`config.mk`:
```
export PLATFORM = ihp-sg13g2
export DESIGN_NAME = operand_fetch_2r_flat
export DESIGN_NICKNAME = d
export VERILOG_FILES = /design/src/rtl/operand_fetch_2r_if.sv /design/src/rtl/operand_fetch_2r.sv /design/src/flat_wrapper.sv
export SDC_FILE = /design/constraint.sdc
export NUM_CORES = 1
export LEC_CHECK = 0
export BUFFER_PORTS_ARGS = -buffer_cell sg13g2_buf_2
export CAP_MARGIN = 40
export CORE_AREA = 25 25 189 208
export CTS_CLUSTER_SIZE = 4
export DETAILED_ROUTE_END_ITERATION = 7
export DIE_AREA = 0 0 214 233
export PLACE_DENSITY = 0.56
export SLEW_MARGIN = 20
export SYNTH_ARGS = -nofsm -noshare
export SYNTH_HDL_FRONTEND = slang
export SYNTH_SLANG_ARGS = --single-unit
```
`constraint.sdc`:
```
create_clock -name clock -period 2.8 [get_ports clock]
set_clock_uncertainty 0.15 [all_clocks]
set_input_delay 0 -clock clock [delete_from_list [all_inputs] [get_ports clock]]
set_output_delay 0 -clock clock [all_outputs]
set_load 0.05 [all_outputs]
```
`src/rtl/operand_fetch_2r_if.sv`:
```
// Bundle for the operand-fetch stage: the request side, both bank read
// ports, the write-port snoop and the operand output.
interface operand_fetch_2r_if #(
  parameter int ADDR_WIDTH = 10,
  parameter int COL_WIDTH  = 8,
  parameter int NB_COL     = 4,
  parameter int TAG_WIDTH  = 6
);
  localparam int W = NB_COL * COL_WIDTH;

  // Request side
  logic                  req_valid;
  logic                  req_ready;
  logic [ADDR_WIDTH-1:0] req_address1;
  logic [ADDR_WIDTH-1:0] req_address2;
  logic [TAG_WIDTH-1:0]  req_tag;

  // Bank read ports
  logic                  read1_enable;
  logic [ADDR_WIDTH-1:0] read1_address;
  logic [W-1:0]          read1_data;
  logic                  read2_enable;
  logic [ADDR_WIDTH-1:0] read2_address;
  logic [W-1:0]          read2_data;

  // Snoop of the bank write port
  logic [NB_COL-1:0]     write_enable;
  logic [ADDR_WIDTH-1:0] write_address;
  logic [W-1:0]          write_data;

  // Operand output
  logic                  out_valid;
  logic                  out_ready;
  logic [W-1:0]          out_data1;
  logic [W-1:0]          out_data2;
  logic [TAG_WIDTH-1:0]  out_tag;

  // The fetch stage itself.
  modport slave (
    input  req_valid, req_address1, req_address2, req_tag,
    input  read1_data, read2_data,
    input  write_enable, write_address, write_data,
    input  out_ready,
    output req_ready,
    output read1_enable, read1_address, read2_enable, read2_address,
    output out_valid, out_data1, out_data2, out_tag
  );

  // Requester, bank and consumer seen together.
  modport master (
    output req_valid, req_address1, req_address2, req_tag,
    output read1_data, read2_data,
    output write_enable, write_address, write_data,
    output out_ready,
    input  req_ready,
    input  read1_enable, read1_address, read2_enable, read2_address,
    input  out_valid, out_data1, out_data2, out_tag
  );
endinterface

```
`src/rtl/operand_fetch_2r.sv`:
```
// Read-issue and operand-hold stage in front of a write-first 2R1W bank.
// One entry deep: reads issue on accept, operands appear one cycle later,
// and while the consumer stalls the held operands absorb snooped writes so
// they always match the bank contents.
module operand_fetch_2r #(
  parameter int SIZE       = 1024,
  parameter int ADDR_WIDTH = $clog2(SIZE),
  parameter int COL_WIDTH  = 8,
  parameter int NB_COL     = 4,
  parameter int TAG_WIDTH  = 6
) (
  input logic              clock,
  input logic              resetn,
  operand_fetch_2r_if.slave bus
);
  localparam int W = NB_COL * COL_WIDTH;

  typedef enum logic [1:0] {
    EMPTY = 2'd0,  // nothing outstanding
    FRESH = 2'd1,  // operands arriving straight from the bank this cycle
    HELD  = 2'd2   // consumer stalled, operands live in hold registers
  } state_e;

  state_e                state_q, state_d;
  logic [ADDR_WIDTH-1:0] addr1_q, addr1_d;
  logic [ADDR_WIDTH-1:0] addr2_q, addr2_d;
  logic [TAG_WIDTH-1:0]  tag_q, tag_d;
  logic [W-1:0]          hold1_q, hold1_d;
  logic [W-1:0]          hold2_q, hold2_d;

  logic out_valid;
  logic req_ready;
  logic accept;

  // Overlay the snooped write onto a word, column by column, when the write
  // targets the address this operand was fetched from.
  function automatic logic [W-1:0] merge_write(
    input logic [W-1:0]          src,
    input logic [ADDR_WIDTH-1:0] addr,
    input logic [NB_COL-1:0]     wen,
    input logic [ADDR_WIDTH-1:0] waddr,
    input logic [W-1:0]          wdata
  );
    logic [W-1:0] res;
    res = src;
    if (waddr == addr) begin
      for (int c = 0; c < NB_COL; c++) begin
        if (wen[c]) res[c*COL_WIDTH +: COL_WIDTH] = wdata[c*COL_WIDTH +: COL_WIDTH];
      end
    end
    return res;
  endfunction

  // Handshake: the single slot frees up whenever the consumer takes it.
  always_comb begin
    out_valid = (state_q != EMPTY);
    req_ready = !out_valid || bus.out_ready;
    accept    = bus.req_valid && req_ready;
  end

  // Bank reads issue combinationally on accept and never while in reset.
  assign bus.req_ready     = req_ready;
  assign bus.read1_enable  = accept && resetn;
  assign bus.read2_enable  = accept && resetn;
  assign bus.read1_address = bus.req_address1;
  assign bus.read2_address = bus.req_address2;
  assign bus.out_valid     = out_valid;
  assign bus.out_tag       = tag_q;

  // Next-state, request capture and hold/merge logic.
  always_comb begin
    // NOTE: every signal assigned here gets a default first; a path that
    // leaves one unassigned would infer a latch.
    state_d = state_q;
    addr1_d = addr1_q;
    addr2_d = addr2_q;
    tag_d   = tag_q;
    hold1_d = hold1_q;
    hold2_d = hold2_q;

    if (accept) begin
      addr1_d = bus.req_address1;
      addr2_d = bus.req_address2;
      tag_d   = bus.req_tag;
    end

    unique case (state_q)
      EMPTY: begin
        if (accept) state_d = FRESH;
      end
      FRESH: begin
        if (bus.out_ready) begin
          state_d = accept ? FRESH : EMPTY;
        end else begin
          // Stall: bank data is only valid this cycle, so capture it now,
          // folding in any write landing in this same cycle.
          hold1_d = merge_write(bus.read1_data, addr1_q, bus.write_enable,
                                bus.write_address, bus.write_data);
          hold2_d = merge_write(bus.read2_data, addr2_q, bus.write_enable,
                                bus.write_address, bus.write_data);
          state_d = HELD;
        end
      end
      HELD: begin
        if (bus.out_ready) begin
          state_d = accept ? FRESH : EMPTY;
        end else begin
          hold1_d = merge_write(hold1_q, addr1_q, bus.write_enable,
                                bus.write_address, bus.write_data);
          hold2_d = merge_write(hold2_q, addr2_q, bus.write_enable,
                                bus.write_address, bus.write_data);
        end
      end
      default: state_d = EMPTY;
    endcase
  end

  // Operand mux: bank data in the cycle after issue, hold registers after.
  always_comb begin
    bus.out_data1 = '0;
    bus.out_data2 = '0;
    unique case (state_q)
      FRESH: begin
        bus.out_data1 = bus.read1_data;
        bus.out_data2 = bus.read2_data;
      end
      HELD: begin
        bus.out_data1 = hold1_q;
        bus.out_data2 = hold2_q;
      end
      default: ;
    endcase
  end

  // State and datapath registers.
  always_ff @(posedge clock or negedge resetn) begin
    // NOTE: the hold words are ordinary registers, not a memory array, so
    // they are cleared on reset along with the rest of the state.
    if (!resetn) begin
      state_q <= EMPTY;
      addr1_q <= '0;
      addr2_q <= '0;
      tag_q   <= '0;
      hold1_q <= '0;
      hold2_q <= '0;
    end else begin
      // NOTE: non-blocking updates so every flop samples pre-edge values.
      state_q <= state_d;
      addr1_q <= addr1_d;
      addr2_q <= addr2_d;
      tag_q   <= tag_d;
      hold1_q <= hold1_d;
      hold2_q <= hold2_d;
    end
  end
endmodule

```
`src/flat_wrapper.sv`:
```
// flat-port wrapper written by rule: the top's interface ports become plain ports
module operand_fetch_2r_flat 
#(
  parameter int SIZE       = 1024,
  parameter int ADDR_WIDTH = $clog2(SIZE),
  parameter int COL_WIDTH  = 8,
  parameter int NB_COL     = 4,
  parameter int TAG_WIDTH  = 6
)
  (clock, resetn, bus_req_valid, bus_req_address1, bus_req_address2, bus_req_tag, bus_read1_data, bus_read2_data, bus_write_enable, bus_write_address, bus_write_data, bus_out_ready, bus_req_ready, bus_read1_enable, bus_read1_address, bus_read2_enable, bus_read2_address, bus_out_valid, bus_out_data1, bus_out_data2, bus_out_tag);
  operand_fetch_2r_if #(.ADDR_WIDTH(ADDR_WIDTH), .COL_WIDTH(COL_WIDTH), .NB_COL(NB_COL), .TAG_WIDTH(TAG_WIDTH)) bus_i ();
  input logic clock;
  input logic resetn;
  input wire logic [$bits(bus_i.req_valid)-1:0] bus_req_valid;
  input wire logic [$bits(bus_i.req_address1)-1:0] bus_req_address1;
  input wire logic [$bits(bus_i.req_address2)-1:0] bus_req_address2;
  input wire logic [$bits(bus_i.req_tag)-1:0] bus_req_tag;
  input wire logic [$bits(bus_i.read1_data)-1:0] bus_read1_data;
  input wire logic [$bits(bus_i.read2_data)-1:0] bus_read2_data;
  input wire logic [$bits(bus_i.write_enable)-1:0] bus_write_enable;
  input wire logic [$bits(bus_i.write_address)-1:0] bus_write_address;
  input wire logic [$bits(bus_i.write_data)-1:0] bus_write_data;
  input wire logic [$bits(bus_i.out_ready)-1:0] bus_out_ready;
  output wire logic [$bits(bus_i.req_ready)-1:0] bus_req_ready;
  output wire logic [$bits(bus_i.read1_enable)-1:0] bus_read1_enable;
  output wire logic [$bits(bus_i.read1_address)-1:0] bus_read1_address;
  output wire logic [$bits(bus_i.read2_enable)-1:0] bus_read2_enable;
  output wire logic [$bits(bus_i.read2_address)-1:0] bus_read2_address;
  output wire logic [$bits(bus_i.out_valid)-1:0] bus_out_valid;
  output wire logic [$bits(bus_i.out_data1)-1:0] bus_out_data1;
  output wire logic [$bits(bus_i.out_data2)-1:0] bus_out_data2;
  output wire logic [$bits(bus_i.out_tag)-1:0] bus_out_tag;
  assign bus_i.req_valid = bus_req_valid;
  assign bus_i.req_address1 = bus_req_address1;
  assign bus_i.req_address2 = bus_req_address2;
  assign bus_i.req_tag = bus_req_tag;
  assign bus_i.read1_data = bus_read1_data;
  assign bus_i.read2_data = bus_read2_data;
  assign bus_i.write_enable = bus_write_enable;
  assign bus_i.write_address = bus_write_address;
  assign bus_i.write_data = bus_write_data;
  assign bus_i.out_ready = bus_out_ready;
  assign bus_req_ready = bus_i.req_ready;
  assign bus_read1_enable = bus_i.read1_enable;
  assign bus_read1_address = bus_i.read1_address;
  assign bus_read2_enable = bus_i.read2_enable;
  assign bus_read2_address = bus_i.read2_address;
  assign bus_out_valid = bus_i.out_valid;
  assign bus_out_data1 = bus_i.out_data1;
  assign bus_out_data2 = bus_i.out_data2;
  assign bus_out_tag = bus_i.out_tag;
  operand_fetch_2r #(.SIZE(SIZE), .ADDR_WIDTH(ADDR_WIDTH), .COL_WIDTH(COL_WIDTH), .NB_COL(NB_COL), .TAG_WIDTH(TAG_WIDTH)) u_core (.clock(clock), .resetn(resetn), .bus(bus_i));
endmodule
```
==> results of run 1 <==
critical path, cell delays in order, from the launching register on:
cell                  delay, ns
sg13g2_dfrbpq_1            0.22
sg13g2_nor2b_1             0.33
sg13g2_o21ai_1             0.19
sg13g2_or2_1               0.21
sg13g2_buf_1               0.17
sg13g2_buf_1               0.14
sg13g2_buf_1               0.14
sg13g2_nor3_1              0.11
sg13g2_dlygate4sd3_1       0.39
sg13g2_a221oi_1            0.04
sg13g2_dlygate4sd3_1       0.43
cell type report:
type / count / area, um2
multi-input cells: 361 / 4280
clock buffers: 17 / 749
clock inverters: 4 / 21.8
repair buffers: 470 / 5300
flip-flops and latches: 92 / 4510
fillers: 1664 / 14100
inverters: 119 / 648
what timing repair did:
action                                  4_1_cts  5_1_grt
setup buffers                                 0        2
hold endpoints to repair                     98        0
endpoints found under the setup margin        0        4
hold buffers                                161        0
metrics by stage:
step / util / total power [mW] / setup WS [ns] / hold WS, ns / instance area (um2)
2_1_floorplan: - / 3.01 / 1.03 / -0.0530 / 10100
3_3_place_gp: 0.408 / 3.37 / 0.840 / 0.0429 / 12100
3_5_place_dp: 0.408 / 3.38 / 0.751 / 0.0445 / 12100
4_1_cts: 0.523 / 5.01 / 0.0256 / 0.00922 / 15500
5_1_grt: 0.523 / 5.21 / 0.0688 / 0.0169 / 15500
6_report: 0.523 / 5.01 / 0.180 / 0.0266 / 15500
cells in the final DEF, fill, tap and decap left out, types with 26 or more instances in the layout:
cell / Yosys / routed
sg13g2_a22oi_1: 64 / 64
sg13g2_a221oi_1: 64 / 64
sg13g2_mux2_1: 26 / 26
sg13g2_nor3_1: 40 / 40
sg13g2_buf_1: 54 / 75
sg13g2_inv_1: 119 / 123
sg13g2_nor2_1: 26 / 26
sg13g2_dlygate4sd3_1: 0 / 161
sg13g2_buf_2: 5 / 234
sg13g2_dfrbpq_1: 92 / 92
kinds of logic after synthesis:
kind of cell,after synthesis,synth area share
mux,26,0.0466
simple gates,163,0.162
buf+inv,191,0.132
compound gates,152,0.185
flops,92,0.445
xor+xnor,20,0.0287
metal layers:
layer | up-vias | routed length [um] | track usage
Metal2 | 2902 | 15900 | 0.201
Metal4 | 0 | 853 | 0.000612
Metal5 | - | 0 | 0
Metal3 | 130 | 15400 | 0.144
Metal1 | 3194 | - | -
state kept, by name, summed over array words and instances, names as in the netlist:
register / flops
u_core.hold1_q: 32
u_core.bus.out_tag: 6
u_core.hold2_q: 32
u_core.addr2_q: 10
u_core.addr1_q: 10
u_core.state_q: 2
final timing paths:
path                                          to  slack [ns]
max in group asynchronous     u_core.hold2_q[20]        1.52
hold reg to reg                u_core.hold2_q[5]        0.14
setup / recovery              u_core.hold2_q[12]        0.18
hold / removal                 u_core.hold2_q[5]        0.03
min in group asynchronous  u_core.bus.out_tag[4]        0.17
setup reg to reg              u_core.hold2_q[12]        0.18
power breakdown:
group	internal, mW	switching, mW
logic	0.695	0.715
clock network	0.860	0.413
registers	2.20	0.127
==> impl_summary.md, run 1 <==
Outcome
The flow ran to the end, but the final reports show violations. The final reports fail on max-fanout violations.

Worst setup path
Tracing the worst setup path back leads to its startpoint at u_core.state_q[0]. The endpoint kind of the worst setup timing path is a flip-flop. The startpoint identified for the worst register-to-register timing path is u_core.state_q[0]. The worst register-to-register path has a depth of 10.

The worst setup path is launched from a flip-flop. Along the worst path, the maximum fanout reaches 8. The critical path class is reg -> reg. The required time at the worst-slack endpoint is 2.84 ns. The worst path arrival time is ~2.7 ns.

Clocking
Clock-pin slew was measured on the worst setup and hold paths at 0.03 ns. The number of H-tree levels is 4. The clock sink count is 92.

The clock tree root driver cell is sg13g2_buf_8. The clock passes through at most 2 buffers. The number of CTS-inserted buffers is 17.

TritonCTS built the clock tree. The number of gates resized after CTS was 0. The insertion delay to the later sink of the worst-skew pair is 0.30 ns.

Floorplanning
The number of well taps is 0. The die is 214 um wide. The effective utilization at floorplan is 0.342. The total I/O pin count is 234.

The initialized floorplan defines 48 standard-cell rows. The die covers 49900 um2. In this run the vertical extent of the chip is 233 um. The total core area is 29600 um2.

STA
The number of max-fanout violations in the final report is 1. The number of max-slew violations in the final report is 0. For this run, the top clock speed supported by timing is 0.382 GHz. Of the available clock period, the critical path in the final layout requires 0.936. Headroom to the max-slew limit came out at 0.794. Setup violations remaining at the end of the flow were counted as 0. The transition at the pin with the smallest max-transition slack is 0.517 ns.

The total negative slack for setup checks is 0 ns. The final-report hold violation count is 0. The worst path in the final design needs a cycle of 2.62 ns, including I/O delays and setup. Setup repair after global routing left no endpoint under its margin.

Layout
In the final layout, the share of cells above drive strength 1 is 0.257. The post-route non-filler standard cell count is between 1000 and 1500. The net count of the finished layout is 1201. The number of antenna diodes in the final layout is 0. The layout overhead on the synthesized area is 53.1%.

Global route
The global-route usage over all layers is 0.0851. The initial antenna violation count came to 0. The number of global-route vias before repair is 6598.

Summed over all layers, the global routing overflow is 0. The wire length of the first global-routing pass is 47600 um. Entering global routing, the biggest net connects 17 pins.

Synth
Of the post-synthesis cell area, the dominant cell type holds 0.445. The most common cell in the synthesized netlist is sg13g2_inv_1. After synthesis, the most frequently instantiated cells are sg13g2_inv_1 (119), sg13g2_dfrbpq_1 (92), sg13g2_a221oi_1 (64), sg13g2_a22oi_1 (64), sg13g2_buf_1 (54). The proportion of synthesized chip area in sequential cells is 0.445. The average footprint of a synthesized cell is 15.7 um2. The count of different cell masters after synthesis is 26. The library cell with the largest summed area after synthesis is sg13g2_dfrbpq_1. When the netlist entered floorplanning its net count stood at 784.

The synthesized instance count is 644. The total standard cell area after synthesis is slightly above 10000 um2. For this run, the number of Yosys warnings is 1. The flip-flop cell with the highest count after synthesis is sg13g2_dfrbpq_1. The number of register bits inferred by synthesis is 92. After synthesis, the cell types taking the most area are sg13g2_dfrbpq_1 (45%), sg13g2_a221oi_1 (9.2%), sg13g2_a22oi_1 (6.9%).

Placement
The weighted congestion reported at the end of routability-driven placement is 0.605. Counting tap cells, the placed design contains a total of 879 instances. Once detailed placement completed, the half-perimeter wirelength came to between 20000 and 30000 um.

In this run the tool buffered the top-level ports with around 230 buffer cells.

Min path
The kind of path behind the tightest hold check is in -> reg. The instance count along the most critical hold path is 4. The startpoint of the tightest hold check path is bus_write_enable[0].

Drt
Across all layers, the routed design uses between 6000 and 7000 vias. For this run, design rule violations remaining after detail routing come to 0. The post-detailed-route via-to-cell ratio is 5.86.

The detailed router finished its first iteration with a little under 400 violations. Summed over all layers, the routed wires come to 32200 um. After detailed routing, the average wire length per cell comes to 30.2 um. The first detailed-routing pass took 4 iterations. Once detail routing completed, the nets flagged for antenna violations numbered 0.

Power and ir drop
The static power due to leakage is 1020 nW. Dividing total power by cell area gives a power density of roughly 320 nW/um2. Across the VDD grid, the largest voltage drop is just under 4000 uV.

Run
The tool flagged a number of max-cap violations equal to 0.
Note: power is estimated with default switching activity, not from simulation.
==> run 2, diff against run 1 <==
--- a/config.mk
+++ b/config.mk
@@ -11,7 +11,6 @@
 export CTS_CLUSTER_SIZE = 4
 export DETAILED_ROUTE_END_ITERATION = 7
 export DIE_AREA = 0 0 214 233
-export PLACE_DENSITY = 0.56
 export SLEW_MARGIN = 20
 export SYNTH_ARGS = -nofsm -noshare
 export SYNTH_HDL_FRONTEND = slang
==> constraint.sdc (replaced) <==
create_clock -name clock -period 2.8 [get_ports clock]
set_clock_uncertainty 0.15 [all_clocks]
set_input_delay 0.28 -clock clock [delete_from_list [all_inputs] [get_ports clock]]
set_output_delay 0.28 -clock clock [all_outputs]
set_load 0.05 [all_outputs]
==> impl_summary.md, run 2 (same netlist as run 1, synthesis figures left out) <==
Worst setup path
STA classifies the critical path endpoint as an output pin. The required time at the worst-slack endpoint is 2.37 ns (-0.47 ns). The highest net fanout along the worst path came to 8 (unchanged). The worst path arrival time is 1.98 ns (-0.68 ns). The critical path class is reg -> out. The kind of launch point of the worst setup path is a flip-flop.

STA
Setup repair after global routing left no endpoint under its margin. The transition at the pin with the smallest max-transition slack is 0.568 ns (+0.0509 ns). The tightest slew margin relative to the limit came to 0.773 (-0.0203). The final critical-path setup slack is 0.393 ns (+0.213 ns).

The fraction of the cycle the final worst path needs came to 0.860 (-0.0762). The maximum achievable frequency came to 0.415 GHz (+8.9%). The number of max-slew violations in the final report came to 0 (unchanged). The final-report hold violation count was 0 (unchanged). The number of max-fanout violations in the final report is 1 (unchanged). The total of endpoints with negative setup slack in the final report is 0 (unchanged). The time the worst path needs with I/O delays and setup is 2.41 ns (-0.213 ns).

The total negative slack for setup checks came to 0 ns (unchanged).

Layout
The largest registers in the layout are u_core.hold1_q x32, u_core.hold2_q x32. The net total in the final layout was 1051 (-12%). The filler cell count in the final layout is 1837 (+10%). The fraction of layout cells with a size suffix above 1 is 0.299 (+0.0422). From synthesis to final layout, the design area changed by 28.7%.

The most frequent standard cell in the layout excluding fill and tap cells is sg13g2_buf_2. The top cell types in the final layout, fill and taps aside, are sg13g2_buf_2 (234), sg13g2_inv_1 (123), sg13g2_dfrbpq_1 (92). The count of inserted antenna diode cells is 0 (unchanged).

Global route
The wire length of the first global-routing pass is 43500 um (-8.7%). The largest net degree at the start of global routing is 17 (unchanged). The initial antenna violation count is 0 (unchanged). The global-route usage over all layers is 0.0785 (-0.00665).

The number of global-route vias before repair came to 5993 (-9.2%). The remaining global-route overflow was 0 (unchanged).

Power and ir drop
The share of power burned in registers was 0.501 (+0.037). The power per standard cell area is 356 nW/um2 (+10%). The maximum vdd drop came to 5140 uV (+31%).

The net load switching power is 1.19 mW (-5.0%). The clock network fraction of total power is 0.272 (+0.018). The static power due to leakage is 1110 nW (+9.3%).

The proportion of total power due to net switching came to 0.257 (+0.00652). The internal power is 3.44 mW (-8.2%). The combinational group share of total power is 0.227 (-0.054).

Clocking
The clock tree buffer depth was 2 (unchanged). The clock tree from TritonCTS is done. The number of buffers added for setup after CTS is 0 (unchanged). The number of H-tree levels is 4 (unchanged). The clock tree root driver cell is sg13g2_buf_8. The insertion delay to the later sink of the worst-skew pair came to 0.30 ns (about the same).

The number of CTS-inserted buffers came to 17 (unchanged). The post-cts hold buffer count was 1 (-99%). The clock sink count is 92 (unchanged). The clock input transition at the sequential cells of the worst setup and hold paths is 0.03 ns (about the same). The post-cts resize count is 0 (unchanged).

Floorplanning
The number of well taps was 0 (unchanged). The effective utilization at floorplan came to 0.342 (unchanged). The die width is 214 um (unchanged). The area of the die is 49900 um2 (unchanged).

The total I/O pin count is 234 (unchanged). The site row count is 48 (unchanged). The total core area is 29600 um2 (unchanged). The overall die height is 233 um (unchanged).

Placement
The pre-CTS setup slack is 0.714 ns (-0.0369 ns). The half-perimeter wire length of the detailed placement result is 25000 um (about the same). The weighted congestion reported at the end of routability-driven placement is 0.580 (-4.2%). The count of buffers inserted at the top-level ports was 233 (unchanged).

Drt
The overall via count from detail_route is 5631 (-9.6%). The post-route antenna net violation count came to 0 (unchanged). The post-detailed-route via-to-cell ratio is 6.17 (+5.3%).

The initial DRC count is 255 (-36%). The total Metal4 wirelength after detailed routing was 889 um (+4.2%). The wire length on Metal2 was 15100 um (-5.1%). The first-pass iteration count of the detailed router came to 5 (+1). The average wire length per cell after detail routing was 32.6 um (+7.6%). The amount of wire on Metal3 after detailed routing is 13700 um (-11%). The sum of routed wire length over all layers came to 29700 um (-7.5%). The number of remaining DRC errors is 0 (unchanged).

Min path
The kind of path behind the tightest hold check is in -> reg.

Outcome
The flow ran to the end, but the final reports show violations. The final reports fail on max-fanout violations.

Run
The number of max-capacitance violations reported is 0 (unchanged).
run 2: changes by cell type in the layout (fill, tap and decap cells not counted):
cell,before,now
sg13g2_buf_1,75,78
sg13g2_dlygate4sd3_1,161,8
run 2: through the flow:
step / cell area (um2) / util / hold WS (ns) / total power [mW] / std cells
after floorplan: 10100 / - / 0.118 / 3.01 / 644
after global placement: 12100 / 0.409 / 0.130 / 3.37 / 884
after detailed placement: 12100 / 0.409 / 0.137 / 3.39 / 884
after CTS: 12900 / 0.436 / 0.000735 / 4.66 / 906
after global routing: 13000 / 0.440 / 0.000281 / 4.84 / 913
final: 13000 / 0.440 / 0.0241 / 4.64 / 913
run 2: routing by layer:
layer / part of all wire / global-route usage
Metal2: 0.51 / 0.189
Metal3: 0.46 / 0.129
Metal4: 0.030 / 0.00122
Metal5: 0.00040 / 0
run 2: cell type report:
cell class,count,area [um2],share of cell area
Inverter,119,648,0.0497
Timing Repair Buffer,320,2820,0.216
Clock inverter,4,21.8,0.00167
Sequential cell,92,4510,0.346
Clock buffer,17,749,0.0575
Multi-Input combinational cell,361,4280,0.329
run 2: power groups by stage:
| stage | sequential [mW] | clock (mW) | combinational (mW) |
|---|---|---|---|
| after floorplan | 2.31 | 0 | 0.702 |
| after global placement | 2.34 | 0 | 1.04 |
| after detailed placement | 2.34 | 0 | 1.05 |
| after CTS | 2.33 | 1.28 | 1.05 |
| after global routing | 2.35 | 1.33 | 1.15 |
| final | 2.32 | 1.26 | 1.05 |
run 2: worst max-delay path: stages (launching register included):
cell	delay, ns
sg13g2_dfrbpq_1	0.20
sg13g2_nor2b_1	0.33
sg13g2_buf_1	0.21
sg13g2_buf_1	0.16
sg13g2_buf_1	0.17
sg13g2_buf_1	0.16
sg13g2_buf_1	0.16
sg13g2_a22oi_1	0.10
sg13g2_inv_1	0.05
sg13g2_buf_2	0.15
run 2: path summary, 6_finish.rpt:
kind | start | end | slack (ns) | cells after the start
setup / recovery | u_core.state_q[1] | bus_out_data1[6] | 0.39 | 9
hold / removal | bus_req_tag[1] | u_core.bus.out_tag[1] | 0.02 | 2
setup reg to reg | u_core.state_q[1] | u_core.hold2_q[31] | 0.76 | 8
hold reg to reg | u_core.hold1_q[6] | u_core.hold1_q[6] | 0.14 | 2
max in group asynchronous | resetn | u_core.hold2_q[31] | 1.69 | 4
min in group asynchronous | resetn | u_core.hold2_q[22] | 0.25 | 2
==> run 3, diff against run 2 <==
--- a/config.mk
+++ b/config.mk
@@ -7,10 +7,10 @@
 export LEC_CHECK = 0
 export BUFFER_PORTS_ARGS = -buffer_cell sg13g2_buf_2
 export CAP_MARGIN = 40
-export CORE_AREA = 25 25 189 208
+export CORE_AREA = 18 18 182 201
 export CTS_CLUSTER_SIZE = 4
 export DETAILED_ROUTE_END_ITERATION = 7
-export DIE_AREA = 0 0 214 233
+export DIE_AREA = 0 0 200 219
 export SLEW_MARGIN = 20
 export SYNTH_ARGS = -nofsm -noshare
 export SYNTH_HDL_FRONTEND = slang
==> impl_summary.md, run 3 (same netlist as run 1, synthesis figures left out) <==
Outcome
The flow ran to the end, but the final reports show violations. The checks that failed: max-fanout violations.

Drt
The total Metal4 wirelength after detailed routing is 1060 um (+19%). The post-route antenna net violation count is 0 (unchanged). The first-pass iteration count of the detailed router is 5 (unchanged). The number of remaining DRC errors came to 0 (unchanged). The post-detailed-route via-to-cell ratio is 6.09 (-1.2%).

The wire length on Metal2 is 15000 um (-0.48%). The overall via count from detail_route is 5636 (+0.089%). The sum of routed wire length over all layers was 28500 um (-4.2%).

The initial DRC count was 356 (+40%). The amount of wire on Metal3 after detailed routing is 12400 um (-9.6%). The average wire length per cell after detail routing is 30.8 um (-5.4%).

Clocking
The post-cts resize count is 0 (unchanged). The number of buffers added for setup after CTS is 0 (unchanged). The number of H-tree levels is 4 (unchanged).

The insertion delay to the later sink of the worst-skew pair is 0.30 ns (about the same). The number of CTS-inserted buffers came to 17 (unchanged). The clock tree buffer depth is 2 (unchanged). TritonCTS built the clock tree. The clock sink count came to 92 (unchanged).

The clock input transition at the sequential cells of the worst setup and hold paths is 0.03 ns (about the same). The clock tree root driver cell is sg13g2_buf_8. The post-cts hold buffer count was 7 (+6).

Floorplanning
The number of well taps is 0 (unchanged). The area of the die is 43800 um2 (-12%). The total core area is 29700 um2 (+0.29%). The total I/O pin count came to 234 (unchanged).

The site row count was 48 (unchanged). The effective utilization at floorplan is 0.341 (-0.00100). The overall die height is 219 um (-6.0%).

The die width is 200 um (-6.5%).

STA
The tightest slew margin relative to the limit is 0.790 (+0.0170). The number of max-fanout violations in the final report came to 1 (unchanged). The time the worst path needs with I/O delays and setup was 2.26 ns (-0.143 ns).

The transition at the pin with the smallest max-transition slack came to 0.526 ns (-0.0428 ns). The total negative slack for setup checks is 0 ns (unchanged). The fraction of the cycle the final worst path needs is 0.809 (-0.0509).

The number of max-slew violations in the final report is 0 (unchanged). Setup repair after global routing left no endpoint under its margin. The final-report hold violation count is 0 (unchanged). The maximum achievable frequency is 0.442 GHz (+6.3%). The total of endpoints with negative setup slack in the final report came to 0 (unchanged).

Placement
The area after detailed placement came to 12100 um2 (-0.24%). The half-perimeter wire length of the detailed placement result is 23400 um (-6.5%). The count of buffers inserted at the top-level ports is 233 (unchanged).

The weighted congestion reported at the end of routability-driven placement was 0.572 (-1.3%).

Min path
The tightest min-delay check is of the in -> reg type.

Worst setup path
The highest net fanout along the worst path came to 8 (unchanged). In this design, the critical path's most frequently occurring cell is sg13g2_buf_1. The worst stage delay on the critical path is 0.24 ns (-0.09 ns).

The setup slack on the worst flop-to-flop path is 0.78 ns (+0.02 ns). The critical path class is reg -> out. The largest individual stage delay along the critical path comes from the cell sg13g2_buf_1. STA classifies the critical path endpoint as an output pin.

The worst path arrival time is 1.83 ns (-0.15 ns). The kind of launch point of the worst setup path is a flip-flop. Walking the worst path, the cells encountered are nor2b_1 > buf_1 > buf_1 > buf_1 > buf_1 > a22oi_1 > inv_1 > buf_2. The required time at the worst-slack endpoint is 2.37 ns (about the same).

Global route
The remaining global-route overflow was 0 (unchanged). The global-route usage over all layers is 0.0849 (+0.00649). The initial antenna violation count was 0 (unchanged). The largest net degree at the start of global routing is 17 (unchanged). The number of global-route vias before repair is 5914 (-1.3%). The wire length of the first global-routing pass was 41900 um (-3.5%).

Power and ir drop
The sum of internal, switching and leakage power came to 4.65 mW (+0.38%). The maximum vdd drop was 11200 uV (+120%). The power per standard cell area came to 351 nW/um2 (-1.4%). The static power due to leakage is 1110 nW (-0.18%).

Run
The number of max-capacitance violations reported is 0 (unchanged).

Layout
The net total in the final layout is 1063 (+1.1%). The count of inserted antenna diode cells is 0 (unchanged). The largest registers in the layout are u_core.hold1_q x32, u_core.hold2_q x32. The fraction of layout cells with a size suffix above 1 came to 0.295 (-0.00388). The most frequent standard cell in the layout excluding fill and tap cells is sg13g2_buf_2.

Compared with the post-synthesis result, the final layout area differs by 31.0%. The final cell utilization of the core is 0.446 (+0.00653). The filler cell count in the final layout is 1834 (-0.16%). The final non-filler cell area was 13300 um2 (+1.8%). In the layout the commonest cells are sg13g2_buf_2 (234), sg13g2_inv_1 (123), sg13g2_dfrbpq_1 (92).
-- run 3: cell count changes in the layout (fill, tap and decap cells not counted) --
cell / delta
sg13g2_dlygate4sd3_1: +16
sg13g2_buf_1: -4
-- run 3: worst paths after layout --
path                                      from                  to  cells past startpoint
setup / recovery             u_core.state_q[1]    bus_out_data2[4]                      8
hold / removal             bus_req_address1[8]   u_core.addr1_q[8]                      2
setup reg to reg             u_core.state_q[1]   u_core.hold2_q[5]                      9
hold reg to reg              u_core.hold2_q[0]   u_core.hold2_q[0]                      2
max in group asynchronous               resetn  u_core.hold1_q[24]                      4
min in group asynchronous               resetn   u_core.hold1_q[9]                      1
-- run 3: critical path, delay by kind of cell, from the launching register on --
kind | cells | cell delay [ns]
buffers and inverters | 6 | 0.98
AND/OR/NAND/NOR | 1 | 0.23
flip-flops | 1 | 0.21
AO/OA/AOI/OAI | 1 | 0.11
-- run 3: through the flow --
stage                     instances  hold WS [ns]  setup slack [ns]
after global routing            925      0.000597             0.300
after CTS                       908       0.00114             0.524
final                           925        0.0355             0.536
after global placement          880         0.135             0.751
after floorplan                 644         0.118              1.03
after detailed placement        880         0.135             0.713
-- run 3: layout make-up --
| class | instances | area [um2] | area share |
|---|---|---|---|
| Sequential cell | 92 | 4510 | 0.340 |
| Clock inverter | 4 | 21.8 | 0.00164 |
| Timing Repair Buffer | 332 | 3050 | 0.230 |
| Multi-Input combinational cell | 361 | 4280 | 0.323 |
| Clock buffer | 17 | 749 | 0.0565 |
| Inverter | 119 | 648 | 0.0489 |
-- run 3: metal layers --
layer   global-route usage  up-vias  part of all wire
Metal4                   0        0             0.037
Metal2               0.215     2565              0.53
Metal3               0.133      157              0.43
Metal1                   -     2914                 -
Metal5                   0        -                 0
-- run 3: power breakdown --
group          internal [mW]  switching, mW  total, mW
Combinational          0.399          0.662       1.06
Clock                  0.859          0.400       1.26
Sequential              2.20          0.137       2.33
Total                   3.45           1.20       4.65
